`src/rtl/memory_access_controller.sv`:
```
// Data-memory access controller: load/store, single-word and double-word stack ops.
// Optional stack bound checking is enabled by defining STACK_BOUNDS_CHECK_EN.
module memory_access_controller #(
    parameter logic [31:0] SP_RESET   = 32'h0000_07FF,
    parameter logic [31:0] STACK_BASE = 32'h0000_0400
) (
    input  logic        clk,
    input  logic        rst_n,
    input  logic        req_valid,
    input  logic [2:0]  req_op,
    input  logic [15:0] req_addr,
    input  logic [31:0] req_wdata,
    input  logic [15:0] mem_rdata,
    output logic [31:0] mem_addr,
    output logic [15:0] mem_wdata,
    output logic        mem_read,
    output logic        mem_write,
    output logic        stall,
    output logic        resp_valid,
    output logic [31:0] resp_rdata,
    output logic [31:0] sp,
    output logic        stack_fault
);

    // Handshake: a request is taken when req_valid=1 and stall=0; while stall=1
    // the requester holds req_*, but WORD2 completes from latched state regardless.
    typedef enum logic {
        S_IDLE  = 1'b0,
        S_WORD2 = 1'b1
    } state_t;

    localparam logic [2:0] OP_LOAD   = 3'b001;
    localparam logic [2:0] OP_STORE  = 3'b010;
    localparam logic [2:0] OP_PUSH   = 3'b011;
    localparam logic [2:0] OP_POP    = 3'b100;
    localparam logic [2:0] OP_PUSH32 = 3'b101;
    localparam logic [2:0] OP_POP32  = 3'b110;

    state_t      state_q;
    logic [31:0] sp_q;
    logic        pop32_q;
    logic [15:0] hold_q;
    logic        resp_valid_q;
    logic [31:0] resp_rdata_q;
    logic        fault_q;

    logic [2:0]  op_d;
    logic [31:0] sp_m1, sp_m2, sp_p1, sp_p2;
    logic        viol_d;

    assign op_d  = req_valid ? req_op : 3'b000;
    assign sp_m1 = sp_q - 32'd1;
    assign sp_m2 = sp_q - 32'd2;
    assign sp_p1 = sp_q + 32'd1;
    assign sp_p2 = sp_q + 32'd2;

`ifdef STACK_BOUNDS_CHECK_EN
    // 33-bit compares so an sp near 0 or 2^32-1 is judged without wrap.
    always_comb begin
        viol_d = 1'b0;
        case (op_d)
            OP_PUSH:   viol_d = {1'b0, sp_q} < ({1'b0, STACK_BASE} + 33'd1);
            OP_PUSH32: viol_d = {1'b0, sp_q} < ({1'b0, STACK_BASE} + 33'd2);
            OP_POP:    viol_d = ({1'b0, sp_q} + 33'd1) > {1'b0, SP_RESET};
            OP_POP32:  viol_d = ({1'b0, sp_q} + 33'd2) > {1'b0, SP_RESET};
            default:   viol_d = 1'b0;
        endcase
    end
`else
    logic unused_stack_base;
    assign unused_stack_base = ^STACK_BASE;
    assign viol_d = 1'b0;
`endif

    always_comb begin
        mem_addr  = 32'h0;
        mem_wdata = 16'h0;
        mem_read  = 1'b0;
        mem_write = 1'b0;
        stall     = 1'b0;
        if (!rst_n) begin
            stall = 1'b0;
        end else if (state_q == S_WORD2) begin
            if (pop32_q) begin
                mem_read = 1'b1;
                mem_addr = sp_p2;
            end else begin
                mem_write = 1'b1;
                mem_addr  = sp_m1;
                mem_wdata = hold_q;
            end
        end else if (!viol_d) begin
            case (op_d)
                OP_LOAD: begin
                    mem_read = 1'b1;
                    mem_addr = {16'h0, req_addr};
                end
                OP_STORE: begin
                    mem_write = 1'b1;
                    mem_addr  = {16'h0, req_addr};
                    mem_wdata = req_wdata[15:0];
                end
                OP_PUSH: begin
                    mem_write = 1'b1;
                    mem_addr  = sp_q;
                    mem_wdata = req_wdata[15:0];
                end
                OP_POP: begin
                    mem_read = 1'b1;
                    mem_addr = sp_p1;
                end
                OP_PUSH32: begin
                    mem_write = 1'b1;
                    mem_addr  = sp_q;
                    mem_wdata = req_wdata[31:16];
                    stall     = 1'b1;
                end
                OP_POP32: begin
                    mem_read = 1'b1;
                    mem_addr = sp_p1;
                    stall    = 1'b1;
                end
                default: stall = 1'b0;
            endcase
        end
    end

    always_ff @(posedge clk or negedge rst_n) begin
        if (!rst_n) begin
            state_q      <= S_IDLE;
            sp_q         <= SP_RESET;
            pop32_q      <= 1'b0;
            hold_q       <= 16'h0;
            resp_valid_q <= 1'b0;
            resp_rdata_q <= 32'h0;
            fault_q      <= 1'b0;
        end else begin
            resp_valid_q <= 1'b0;
            fault_q      <= 1'b0;
            case (state_q)
                S_IDLE: begin
                    if (viol_d) begin
                        fault_q <= 1'b1;
                    end else begin
                        case (op_d)
                            OP_LOAD: begin
                                resp_valid_q <= 1'b1;
                                resp_rdata_q <= {16'h0, mem_rdata};
                            end
                            OP_PUSH: sp_q <= sp_m1;
                            OP_POP: begin
                                resp_valid_q <= 1'b1;
                                resp_rdata_q <= {16'h0, mem_rdata};
                                sp_q         <= sp_p1;
                            end
                            OP_PUSH32: begin
                                hold_q  <= req_wdata[15:0];
                                pop32_q <= 1'b0;
                                state_q <= S_WORD2;
                            end
                            OP_POP32: begin
                                hold_q  <= mem_rdata;
                                pop32_q <= 1'b1;
                                state_q <= S_WORD2;
                            end
                            default: state_q <= S_IDLE;
                        endcase
                    end
                end
                S_WORD2: begin
                    state_q <= S_IDLE;
                    if (pop32_q) begin
                        resp_valid_q <= 1'b1;
                        resp_rdata_q <= {mem_rdata, hold_q};
                        sp_q         <= sp_p2;
                    end else begin
                        sp_q <= sp_m2;
                    end
                end
                default: state_q <= S_IDLE;
            endcase
        end
    end

    assign resp_valid  = resp_valid_q;
    assign resp_rdata  = resp_rdata_q;
    assign sp          = sp_q;
    assign stack_fault = fault_q;

endmodule

```
`config.mk`:
```
export PLATFORM = ihp-sg13g2
export DESIGN_NAME = memory_access_controller
export DESIGN_NICKNAME = d
export VERILOG_FILES = /design/src/rtl/memory_access_controller.sv
export SDC_FILE = /design/constraint.sdc
export NUM_CORES = 1
export LEC_CHECK = 0
export ABC_AREA = 1
export BUFFER_PORTS_ARGS = -buffer_cell sg13g2_buf_2
export CAP_MARGIN = 0
export CELL_PAD_IN_SITES_DETAIL_PLACEMENT = 1
export CELL_PAD_IN_SITES_GLOBAL_PLACEMENT = 1
export CORE_MARGIN = 20
export CORE_UTILIZATION = 32
export DETAILED_ROUTE_END_ITERATION = 6
export PLACE_DENSITY = 0.73
export SKIP_LAST_GASP = 1
export SLEW_MARGIN = 10
export SYNTH_ARGS = -nofsm -noshare
export SYNTH_HDL_FRONTEND = slang
export SYNTH_SLANG_ARGS = --single-unit
```
`constraint.sdc`:
```
create_clock -name clk -period 7.3 [get_ports clk]
set_input_delay 2.19 -clock clk [delete_from_list [all_inputs] [get_ports clk]]
set_output_delay 2.19 -clock clk [all_outputs]
set_load 0.05 [all_outputs]
```
### Word level (Yosys, flattened, before mapping)

Index checks and enable logic that the tools add are counted.

* flip-flop bits (word level): 83
* output and inout port bits: 117

* eq/ne operators: 9
* reductions and logical operators: 11
* bitwise gates (word level): 1
* add/sub/neg operators: 4
* mux-type cells: 31

Operators with widths (count)
* 32-bit two-way mux: 6
* 32-bit one-hot mux with 2 select lines: 3
* 32-bit one-hot mux with 3 select lines: 1
* 16-bit one-hot mux with 2 select lines: 2
* 16-bit two-way mux: 3
* 32-bit by 1-bit adder with 32-bit output (second input constant): 1
* 32-bit by 2-bit adder with 32-bit output (second input constant): 1
* 32-bit by 1-bit subtractor with 32-bit output (second input constant): 1
* 32-bit by 2-bit subtractor with 32-bit output (second input constant): 1
* 1-bit two-way mux: 12
* 2-bit OR reduction: 6
* 3-bit equality test (second input constant): 3
* 3-bit by 2-bit equality test with 1-bit output (second input constant): 2
* 1-bit one-hot mux with 2 select lines: 3
* 3-bit OR reduction: 2
* 2-bit AND reduction: 2
* 3-bit by 1-bit equality test with 1-bit output (second input constant): 1
* 3-bit two-way mux: 1
* 3-bit by 1-bit != test with 1-bit output (second input constant): 1
* 2-bit by 1-bit != test with 1-bit output (second input constant): 1
* 2-bit != test (second input constant): 1
* 2-bit nonzero test: 1
* 1-bit NOT: 1

### Longest topological paths before layout

Gate-level depths: netlist of run 1.

* depth in word-level cells: 6
* mapped depth: 17
* gate-level depth less buffers: 16

### Worst setup path after synthesis of run 1

OpenSTA, ideal clock, no wires.

* path type: input to output
* from: in req_op[1]
* to: out mem_addr[6]
* setup slack: 1.461 ns
* path buffers: 4
* data arrival time: 3.649 ns
* stages: 9
* path through: buf_1 nor4_1 buf_1 nor2b_1 buf_1 inv_1 buf_1 a221oi_1 a221oi_1

* cells in the longest elaborated chain, start to end: 6
* elaborated cells on any way between the ends: 13
* classes of those cells: eq/ne (6); mux (4); reduce/logical (3)

Ends and longest elaborated chain
* from (decl): RTL line 10 `input logic [2:0] req_op,`
* 3-bit two-way mux *: RTL line 51 `assign op_d = req_valid ? req_op : 3'b000;`
* 3-bit by 1-bit equality test with 1-bit output (tied with other cells): RTL line 93 `case (op_d)`
* 2-bit OR reduction (no source line)
* 32-bit one-hot mux with 3 select lines *: RTL line 93
* 32-bit two-way mux *: RTL line 83 `end else if (state_q == S_WORD2) begin`
* 32-bit two-way mux *: RTL line 81 `if (!rst_n) begin`
* to (decl): RTL line 14 `output logic [31:0] mem_addr,`

Every way passes the cells marked *; elsewhere a longest branch is shown, timed or not.

### Worst setup path after layout of run 1

* from: in req_valid
* to: out mem_addr[26]

* cells in the longest elaborated chain, start to end: 6
* elaborated cells on any way between the ends: 13
* classes of those cells: eq/ne (6); mux (4); reduce/logical (3)

Ends and longest elaborated chain
* from (decl): RTL line 9 `input logic req_valid,`
* 3-bit two-way mux *: RTL line 51
* 3-bit by 1-bit equality test with 1-bit output (tied with other cells): RTL line 93
* 2-bit OR reduction (no source line)
* 32-bit one-hot mux with 3 select lines *: RTL line 93
* 32-bit two-way mux *: RTL line 83
* 32-bit two-way mux *: RTL line 81

Marks and branches as above.

==> results of run 1 <==
==> critical path, delay by kind of cell <==
kind	cells	cell delay [ps]
compound gates	3	280
simple gates	3	1120
buf+inv	4	620
==> metrics by stage <==
stage / setup WS [ps] / hold WS (ps)
after detailed placement: 932 / 281
after CTS: 905 / 291
after global routing: 720 / 306
after floorplan: 1460 / 268
after global placement: 1080 / 277
final: 899 / 287
==> flip-flops by register name (all words and copies together), names as in the netlist <==
signal and flops:
pop32_q 1, hold_q 16, sp 32, state_q 1, resp_valid 1, resp_rdata 32
==> area by class of cell <==
type,count,share of cell area
multi-input cells,913,0.507
flip-flops and latches,83,0.251
repair buffers,296,0.153
clock buffers,17,0.0462
inverters,114,0.0386
clock inverters,13,0.00436
tie cells,1,0.000447
==> power by group through the flow <==
stage | Clock (mW) | Combinational [mW] | Sequential, mW
2_1_floorplan | 0 | 0.573 | 0.935
3_3_place_gp | 0 | 0.923 | 0.860
3_5_place_dp | 0 | 0.938 | 0.865
5_1_grt | 0.535 | 1.03 | 0.874
6_report | 0.509 | 0.950 | 0.862
4_1_cts | 0.515 | 0.944 | 0.860
==> logic make-up (layout without fill, tap and decap cells) <==
kind of cell | count (synthesis) | count (layout) | synth area share
AO/OA/AOI/OAI | 327 | 327 | 0.242
XOR/XNOR | 29 | 29 | 0.0307
buffers and inverters | 209 | 440 | 0.103
flip-flops | 83 | 83 | 0.297
other | 1 | 1 | 0.000529
AND/OR/NAND/NOR | 557 | 557 | 0.327
==> per-layer routing <==
| layer | up-vias | global-route usage | part of all wire |
|---|---|---|---|
| Metal1 | 4549 | - | - |
| Metal2 | 4539 | 0.257 | 0.50 |
| Metal3 | 290 | 0.175 | 0.46 |
| Metal4 | 2 | 0.00399 | 0.048 |
| Metal5 | - | 0 | 0.000060 |
==> worst paths after layout <==
check / end / from / slack (ps) / cells past startpoint
setup / recovery: mem_addr[26] / req_valid / 900 / 10
hold / removal: resp_rdata[21] / resp_rdata[21] / 290 / 2
setup reg to reg: resp_rdata[7] / pop32_q / 4580 / 10
hold reg to reg: resp_rdata[21] / resp_rdata[21] / 290 / 2
max in group asynchronous: resp_rdata[11] / rst_n / 3940 / 6
min in group asynchronous: hold_q[13] / rst_n / 2130 / 1
==> cell usage after synthesis <==
master,number
nor2_1,134
nor2b_1,12
inv_2,3
buf_2,15
nand2b_1,21
a21o_1,29
and2_1,4
a22oi_1,31
nand2_2,7
a221oi_1,36
o21ai_1,146
buf_4,5
buf_1,73
buf_8,2
nor2_2,5
nand4_1,11
a21oi_1,85
nand3_1,57
and3_1,3
nor4_1,5
dfrbpq_1,83
nand2_1,250
inv_1,111
nand3b_1,2
nor3_1,38
nor3_2,7
xnor2_1,29
tielo,1
and4_1,1
==> impl_metrics.ini, run 1 <==
[status]
outcome = finished with violations
violations = max-fanout violations

[cells_and_area]
seqCellArea_sq_um = 4070
final_common_cell = nand2_1
fill_cells = 3294
finalNonFillerCells = 1437
multi_input_area_sq_um = 8230
num_antenna_cells = 0
syn2layout_area_growth_pct = 18.4
layout_common_cells = 250 x nand2_1, 185 x buf_2, 146 x o21ai_1, 134 x nor2_1, 124 x inv_1
fin_util = 0.385
final_area_sq_um = 16200
final_net_count = 1496
final_layout_size_suffix_gt1_frac = 0.156

[floorplanning]
tapCellCount = 0
io_pins = 187
core_sq_um = 42100
die_w_microns = 247
start_util = 0.325
fp.dieH_microns = 247
dieArea_sq_um = 61000
rows = 54

[clock_network]
root_buffer = buf_8
cts_buffers = 17
cts.clk_slew.worst_paths_ps = 30
clkSinkCount = 83
clk_path_buf_depth = 2
htree_levels = 4
clkLatencyLatePin_ps = 300
cts_hold_buf = 0
cts_resized = 0
post-cts-setup-buffers = 0
cts_tree = done

[synth]
seq_area_frac_synth = 0.297
synth_largest_area_cell = dfrbpq_1
syn-cell-area_sq_um = 13700
synth.avg_cell_area_sq_um = 11.4
yosysTopAreaCellShare = 0.297
syn_inst = 1206
yosys_warnings = 1
synth_cell_types = 29
syn-num-nets = 1276
ys_seq_elements = 83
synth.top_cells.by_area = dfrbpq_1 30%, nand2_1 13%, o21ai_1 9.7%

[pwr]
p_clk_frac = 0.219
p_sw_frac = 0.408
comb_power_share = 0.409
p_per_area_nw_per_um2 = 143
p_leak_nw = 1540
ir_drop_uv = 2250
power_mw = 2.32
seqPwrFrac = 0.371
internal-power_mw = 1.37
p_switching_uw = 947

[sta]
slew_viol_final = 0
max_slew_margin = 0.772
clock_skew_ps = 4.95
period_minus_slack_ps = 6400
finalSetupViolations = 0
final-hold-violation-count = 0
setup-tns-final_ps = 0
period_share = 0.877
rsz0062_at_grt = no
drv_fanout = 1
fmax_ghz = 0.156
worst_pin_slew_ps = 571

[placed_design]
gp_congestion = 0.528
dp.cells = 1407
dp_hpwl_mm = 40.7
io_buffer_count = 185
placed_cell_area_sq_um = 15400

[worst_setup_path]
cp_slowest_cell = nor4_1
critPathMaxFanout = 8
crit_chain = buf_2, inv_1, nor4_1, nor2b_1, nor2_1, buf_1, a21o_1, a21oi_1, a21oi_1, buf_2
worstPathRequired_ps = 5110
slowest_delay_ps = 410
critPathLaunchType = input port
worstPathArrival_ps = 4210
crit_type = input port to primary output
crit_path_end_kind = primary output

[detailed_routing]
vias = 9380
drtAntennaViolNets = 0
wl_metal4_mm = 2.41
initialDrtViolationCount = 568
viasPerCell = 6.53
wl_metal2_mm = 25.0
wl_metal3_mm = 22.9
drc_errors = 0
wl_per_cell_microns = 35.0
dr.pass1.iters = 5
totalWireLength_mm = 50.3

[grt]
grt_pass1_vias = 9681
grt_max_degree = 17
grt_overflow = 0
grt_antenna_before_repair = 0
grt_usage = 0.107
grt_pass1_wl_mm = 73.9

[hold_path]
hp-class = register to register

[job]
maxCapViolations = 0
Power figures use the tool's default switching activity.
==> run 2: changes to the inputs <==
- ABC_AREA: 1 -> default
- PLACE_DENSITY: 0.73 -> 0.71
- SLEW_MARGIN: 10 -> 20
==> run 2 against run 1 <==
Net effect:
- the run still ends with max-fanout violations unresolved
- critical endpoint is now mem_addr[18]
- sequential power fell by 4.4%
- first-iteration DRC count grew 36%
- die area rose by 10%
- maximum frequency is 4.7% higher
- total power is 2.0% lower
- sequential cell count did not move
- global-route usage rose by 0.062 points
- synthesized cell count grew 4.1%
- largest power group unchanged
- via count grew 12%
- register-to-register slack better by 120 ps
==> impl_metrics.ini, run 2 <==
[status]
outcome = finished with violations
violations = max-fanout violations

[floorplanning]
tapCellCount = 0
core_sq_um = 47200
rows = 57
io_pins = 187
die_w_microns = 259
fp.dieH_microns = 259
dieArea_sq_um = 67200
start_util = 0.326

[sta]
finalSetupViolations = 0
worst_pin_slew_ps = 780
setup-tns-final_ps = 0
hold_ws_ps = 281
slew_viol_final = 0
setup_slack_ps = 1190
period_share = 0.838
max_slew_margin = 0.689
drv_fanout = 1
final-hold-violation-count = 0
period_minus_slack_ps = 6110
rsz0062_at_grt = no
clock_skew_ps = 17.6
fmax_ghz = 0.164

[synth]
synth_cell_types = 36
ys.flop_type = dfrbpq_1
yosys_warnings = 1
synth.top_cells.by_area = dfrbpq_1 26%, a21oi_1 7.6%, nor2_1 6.6%
synth_largest_area_cell = dfrbpq_1
syn-cell-area_sq_um = 15400
syn-num-nets = 1326
seq_area_frac_synth = 0.264
synth.avg_cell_area_sq_um = 12.2
yosysMostFrequentCell = nor2_1
ys_seq_elements = 83
ys_top_cells_by_count = 139 x nor2_1, 128 x a21oi_1, 109 x buf_1, 109 x o21ai_1, 89 x nand2_1
yosysTopAreaCellShare = 0.264
syn_inst = 1256

[cells_and_area]
final_common_cell = buf_2
syn2layout_area_growth_pct = 15.4
final_area_sq_um = 17800
layout_common_cells = 186 x buf_2, 161 x buf_1, 139 x nor2_1, 128 x a21oi_1, 109 x o21ai_1
finalNonFillerCells = 1478
final_layout_size_suffix_gt1_frac = 0.157
final_net_count = 1537
num_antenna_cells = 0
fin_util = 0.376

[grt]
grtUsagemetal4 = 0.00294
grt_pass1_wl_mm = 82.5
grt_usage = 0.107
top_usage_layer = Metal2
grt_antenna_before_repair = 0
grt_overflow = 0
grt_pass1_vias = 10500
grt_max_degree = 17
metal2_usage = 0.259
use_metal3 = 0.176

[worst_setup_path]
slowest_delay_ps = 290
r2r_cells = 12
crit_buf_inv = 5
crit_type = input port to primary output
cp_slowest_cell = buf_1
critPathMaxFanout = 8
cp_top_family = buffers and inverters
worstPathArrival_ps = 3920
crit_chain = buf_2, buf_1, inv_1, or2_1, nand2b_1, nand2_1, buf_1, o21ai_1, a221oi_1, a21oi_1, buf_2
cp.depth = 11
crit_path_end_kind = primary output
worstPathRequired_ps = 5110
critPathLaunchType = input port

[clock_network]
clk_path_buf_depth = 2
cts_hold_buf = 0
cts_resized = 0
htree_levels = 4
root_buffer = buf_8
cts_tree = done
cts_buffers = 17
clkLatencyLatePin_ps = 320
cts.clk_slew.worst_paths_ps = 30
clkSinkCount = 83
post-cts-setup-buffers = 0

[pwr]
ir_drop_uv = 2290
p_leak_nw = 1760
p_per_area_nw_per_um2 = 128
power_mw = 2.28

[placed_design]
io_buffer_count = 185
dp.cells = 1448
gp_congestion = 0.548
dp_hpwl_mm = 44.5
place_ws_ps = 1200
placed_cell_area_sq_um = 16900

[hold_path]
hp-class = register to register
min_path_cells = 2

[detailed_routing]
drtAntennaViolNets = 0
drc_errors = 0
dr.pass1.iters = 4
totalWireLength_mm = 56.1
vias = 10500
initialDrtViolationCount = 773
viasPerCell = 7.08
wl_per_cell_microns = 37.9

[job]
maxCapViolations = 0
## run 2: cell count changes after synthesis, sizes merged, moves of 18 or more
cell and change:
nor4 +30, and2 +51, a22oi +27, buf +60, a21oi +43, o21ai -37
a221oi +24, inv -68, nand2 -166, nor3 +18
## run 2: per-layer routing
metal / up-vias / wire [microns]
Metal1: 4965 / -
Metal2: 5079 / 27300
Metal3: 417 / 25600
Metal4: 9 / 3070
Metal5: - / 63
## run 2: final cells by class
cell class	instances	area (sq um)
multi-input cells	971	9750
flip-flops and latches	83	4070
inverters	46	250
fillers	3636	29400
repair buffers	347	2860
clock buffers	17	749
tie cells	1	7.26
clock inverters	13	70.8
## run 2: worst paths after layout
kind                               startpoint  slack (ps)             to
worst max-delay path                req_op[0]        1190   mem_addr[18]
worst min-delay path            resp_rdata[7]         280  resp_rdata[7]
worst max register to register        state_q        4700         sp[16]
worst min register to register  resp_rdata[7]         280  resp_rdata[7]
max in group asynchronous               rst_n        4200      hold_q[2]
min in group asynchronous               rst_n        2120        state_q
## run 2: where the power goes
group / switching [mW] / internal [mW] / total, mW
Clock: 0.183 / 0.334 / 0.519
Combinational: 0.661 / 0.273 / 0.934
Sequential: 0.0711 / 0.753 / 0.824
Total: 0.915 / 1.36 / 2.28
## run 2: worst min-delay path, cell delays in order, from the launching register on
cell,delay (ps)
dfrbpq_1,180
nand2_1,40
o21ai_1,40
## run 2: kinds of logic (layout without fill, tap and decap cells)
| kind of cell | count (synthesis) | after routing | share of synthesized area |
|---|---|---|---|
| DFF | 83 | 83 | 0.264 |
| AOI/OAI and AO/OA | 376 | 376 | 0.255 |
| and+or+nand+nor | 531 | 531 | 0.315 |
| other | 1 | 1 | 0.000472 |
| buffers and inverters | 201 | 423 | 0.101 |
| xor gates and xnor gates | 53 | 53 | 0.0500 |
| muxes | 11 | 11 | 0.0143 |
==> run 3: changes to the inputs <==
- ABC_AREA: default -> 1
- PLACE_DENSITY: 0.71 -> 0.75
- clock period: 7.3 -> 5.43 ns (I/O delays scaled with it)
==> run 3 against run 2 <==
Net effect:
- the run still ends with max-fanout violations unresolved
- routed wire length fell by 11%
- clock skew is 14 ps lower
- largest cell class unchanged
- clock power up 33%
- highest routed layer unchanged
- die area down 9.2%
- count of clock-buffer cells in the layout unchanged
==> impl_metrics.ini, run 3 (same netlist as run 1, synthesis figures left out) <==
[placed_design]
io_buffer_count = 185
gp_congestion = 0.552
dp.cells = 1416
placed_cell_area_sq_um = 15500
dp_hpwl_mm = 40.4

[clock_network]
cts_hold_buf = 0
cts_buffers = 17
clkSinkCount = 83
cts.clk_slew.worst_paths_ps = 30
cts_resized = 0
cts_tree = done
clkLatencyLatePin_ps = 300
htree_levels = 4
clk_path_buf_depth = 2
root_buffer = buf_8
post-cts-setup-buffers = 0

[sta]
rsz0062_at_grt = no
final-hold-violation-count = 0
period_share = 0.913
clock_skew_ps = 3.85
hold_ws_ps = 286
period_minus_slack_ps = 4960
worst_pin_slew_ps = 480
finalSetupViolations = 0
drv_fanout = 1
max_slew_margin = 0.808
slew_viol_final = 0
setup-tns-final_ps = 0
fmax_ghz = 0.202

[floorplanning]
core_sq_um = 42100
rows = 54
dieArea_sq_um = 61000
tapCellCount = 0
die_w_microns = 247
io_pins = 187
fp.dieH_microns = 247
start_util = 0.325

[pwr]
p_sw_frac = 0.407
internal-power_mw = 1.85
ir_drop_uv = 7370
comb_power_share = 0.408
p_leak_nw = 1530
p_per_area_nw_per_um2 = 191
p_switching_mw = 1.27
seqPwrFrac = 0.370
p_clk_frac = 0.221

[grt]
grt_usage = 0.106
grt_antenna_before_repair = 0
grt_max_degree = 17
metal2_usage = 0.253
top_usage_layer = Metal2
grt_pass1_wl_mm = 73.3
use_metal3 = 0.175
grt_pass1_vias = 9644
grtUsagemetal4 = 0.00207
grt_overflow = 0

[cells_and_area]
layout_common_cells = 250 x nand2_1, 187 x buf_2, 146 x o21ai_1, 134 x nor2_1, 124 x inv_1
fill_cells = 3332
final_area_sq_um = 16300
final_layout_size_suffix_gt1_frac = 0.156
seqCellArea_sq_um = 4070
syn2layout_area_growth_pct = 18.9
final_net_count = 1505
num_antenna_cells = 0
final_common_cell = nand2_1
multi_input_area_sq_um = 8230
finalNonFillerCells = 1446

[detailed_routing]
dr.pass1.iters = 5
drc_errors = 0
viasPerCell = 6.51
vias = 9420
wl_per_cell_microns = 34.4
initialDrtViolationCount = 540
drtAntennaViolNets = 0
totalWireLength_mm = 49.8

[worst_setup_path]
critPathLaunchType = input port
cp-startpoint = req_valid
rr_startpoint = state_q
crit_type = input port to primary output
worstPathArrival_ps = 3330
worstPathRequired_ps = 3800
critPathMaxFanout = 7
crit_path_end_kind = primary output

[job]
maxCapViolations = 0

[status]
outcome = finished with violations
violations = max-fanout violations

[hold_path]
hp-class = register to register
hold_path_startpoint = resp_rdata[4]
==> run 3: changes by cell type in the layout (fill, tap and decap cells not counted), moves of 14 or more <==
| cell | before | now |
|---|---|---|
| a21oi_1 | 128 | 85 |
| or2_1 | 16 | 0 |
| nand2_1 | 89 | 250 |
| nand3_1 | 43 | 57 |
| nor4_1 | 22 | 5 |
| nor3_1 | 59 | 38 |
| a221oi_1 | 60 | 36 |
| o21ai_1 | 109 | 146 |
| inv_1 | 59 | 124 |
| buf_1 | 161 | 118 |
| a22oi_1 | 58 | 31 |
| and2_1 | 55 | 4 |
==> run 3: power groups by stage <==
stage                     combinational (mW)  clock [mW]  sequential [mW]
after floorplan                        0.771           0             1.26
after global placement                  1.24           0             1.16
after detailed placement                1.26           0             1.16
after CTS                               1.27       0.700             1.15
after global routing                    1.38       0.722             1.17
final                                   1.27       0.691             1.15
==> run 3: area by class of cell <==
| class | instances | share of cell area |
|---|---|---|
| Multi-Input combinational cell | 913 | 0.505 |
| Clock buffer | 17 | 0.0460 |
| Tie cell | 1 | 0.000445 |
| Timing Repair Buffer | 305 | 0.157 |
| Clock inverter | 13 | 0.00434 |
| Sequential cell | 83 | 0.249 |
| Inverter | 114 | 0.0384 |
==> run 3: final timing paths <==
kind | end | slack (ps) | cells after the start
hold / removal | resp_rdata[4] | 290 | 2
setup reg to reg | resp_rdata[3] | 2550 | 12
max in group asynchronous | resp_rdata[31] | 2670 | 5
hold reg to reg | resp_rdata[4] | 290 | 2
min in group asynchronous | sp[19] | 1620 | 1
setup / recovery | mem_addr[30] | 470 | 14
==> run 3: layer usage <==
layer,routed length [microns],vias to the layer above
Metal5,77,-
Metal4,2130,8
Metal3,22900,287
Metal2,24700,4556
Metal1,-,4569
==> run 3: critical path: stages <==
cell and delay, ps:
buf_2 70, inv_1 60, nor2_1 90, nand2_1 60, inv_1 100, nand2_1 80
nor2b_1 180, nor2_1 120, buf_1 230, inv_1 170, o21ai_1 150, a21oi_1 70
a21oi_1 140, buf_2 190
==> run 3: metrics by stage <==
step / util / total power, mW / setup WS (ps)
2_1_floorplan: - / 2.03 / 713
3_3_place_gp: 0.367 / 2.40 / 570
4_1_cts: 0.387 / 3.12 / 479
5_1_grt: 0.387 / 3.27 / 299
6_report: 0.387 / 3.12 / 475
3_5_place_dp: 0.367 / 2.42 / 533
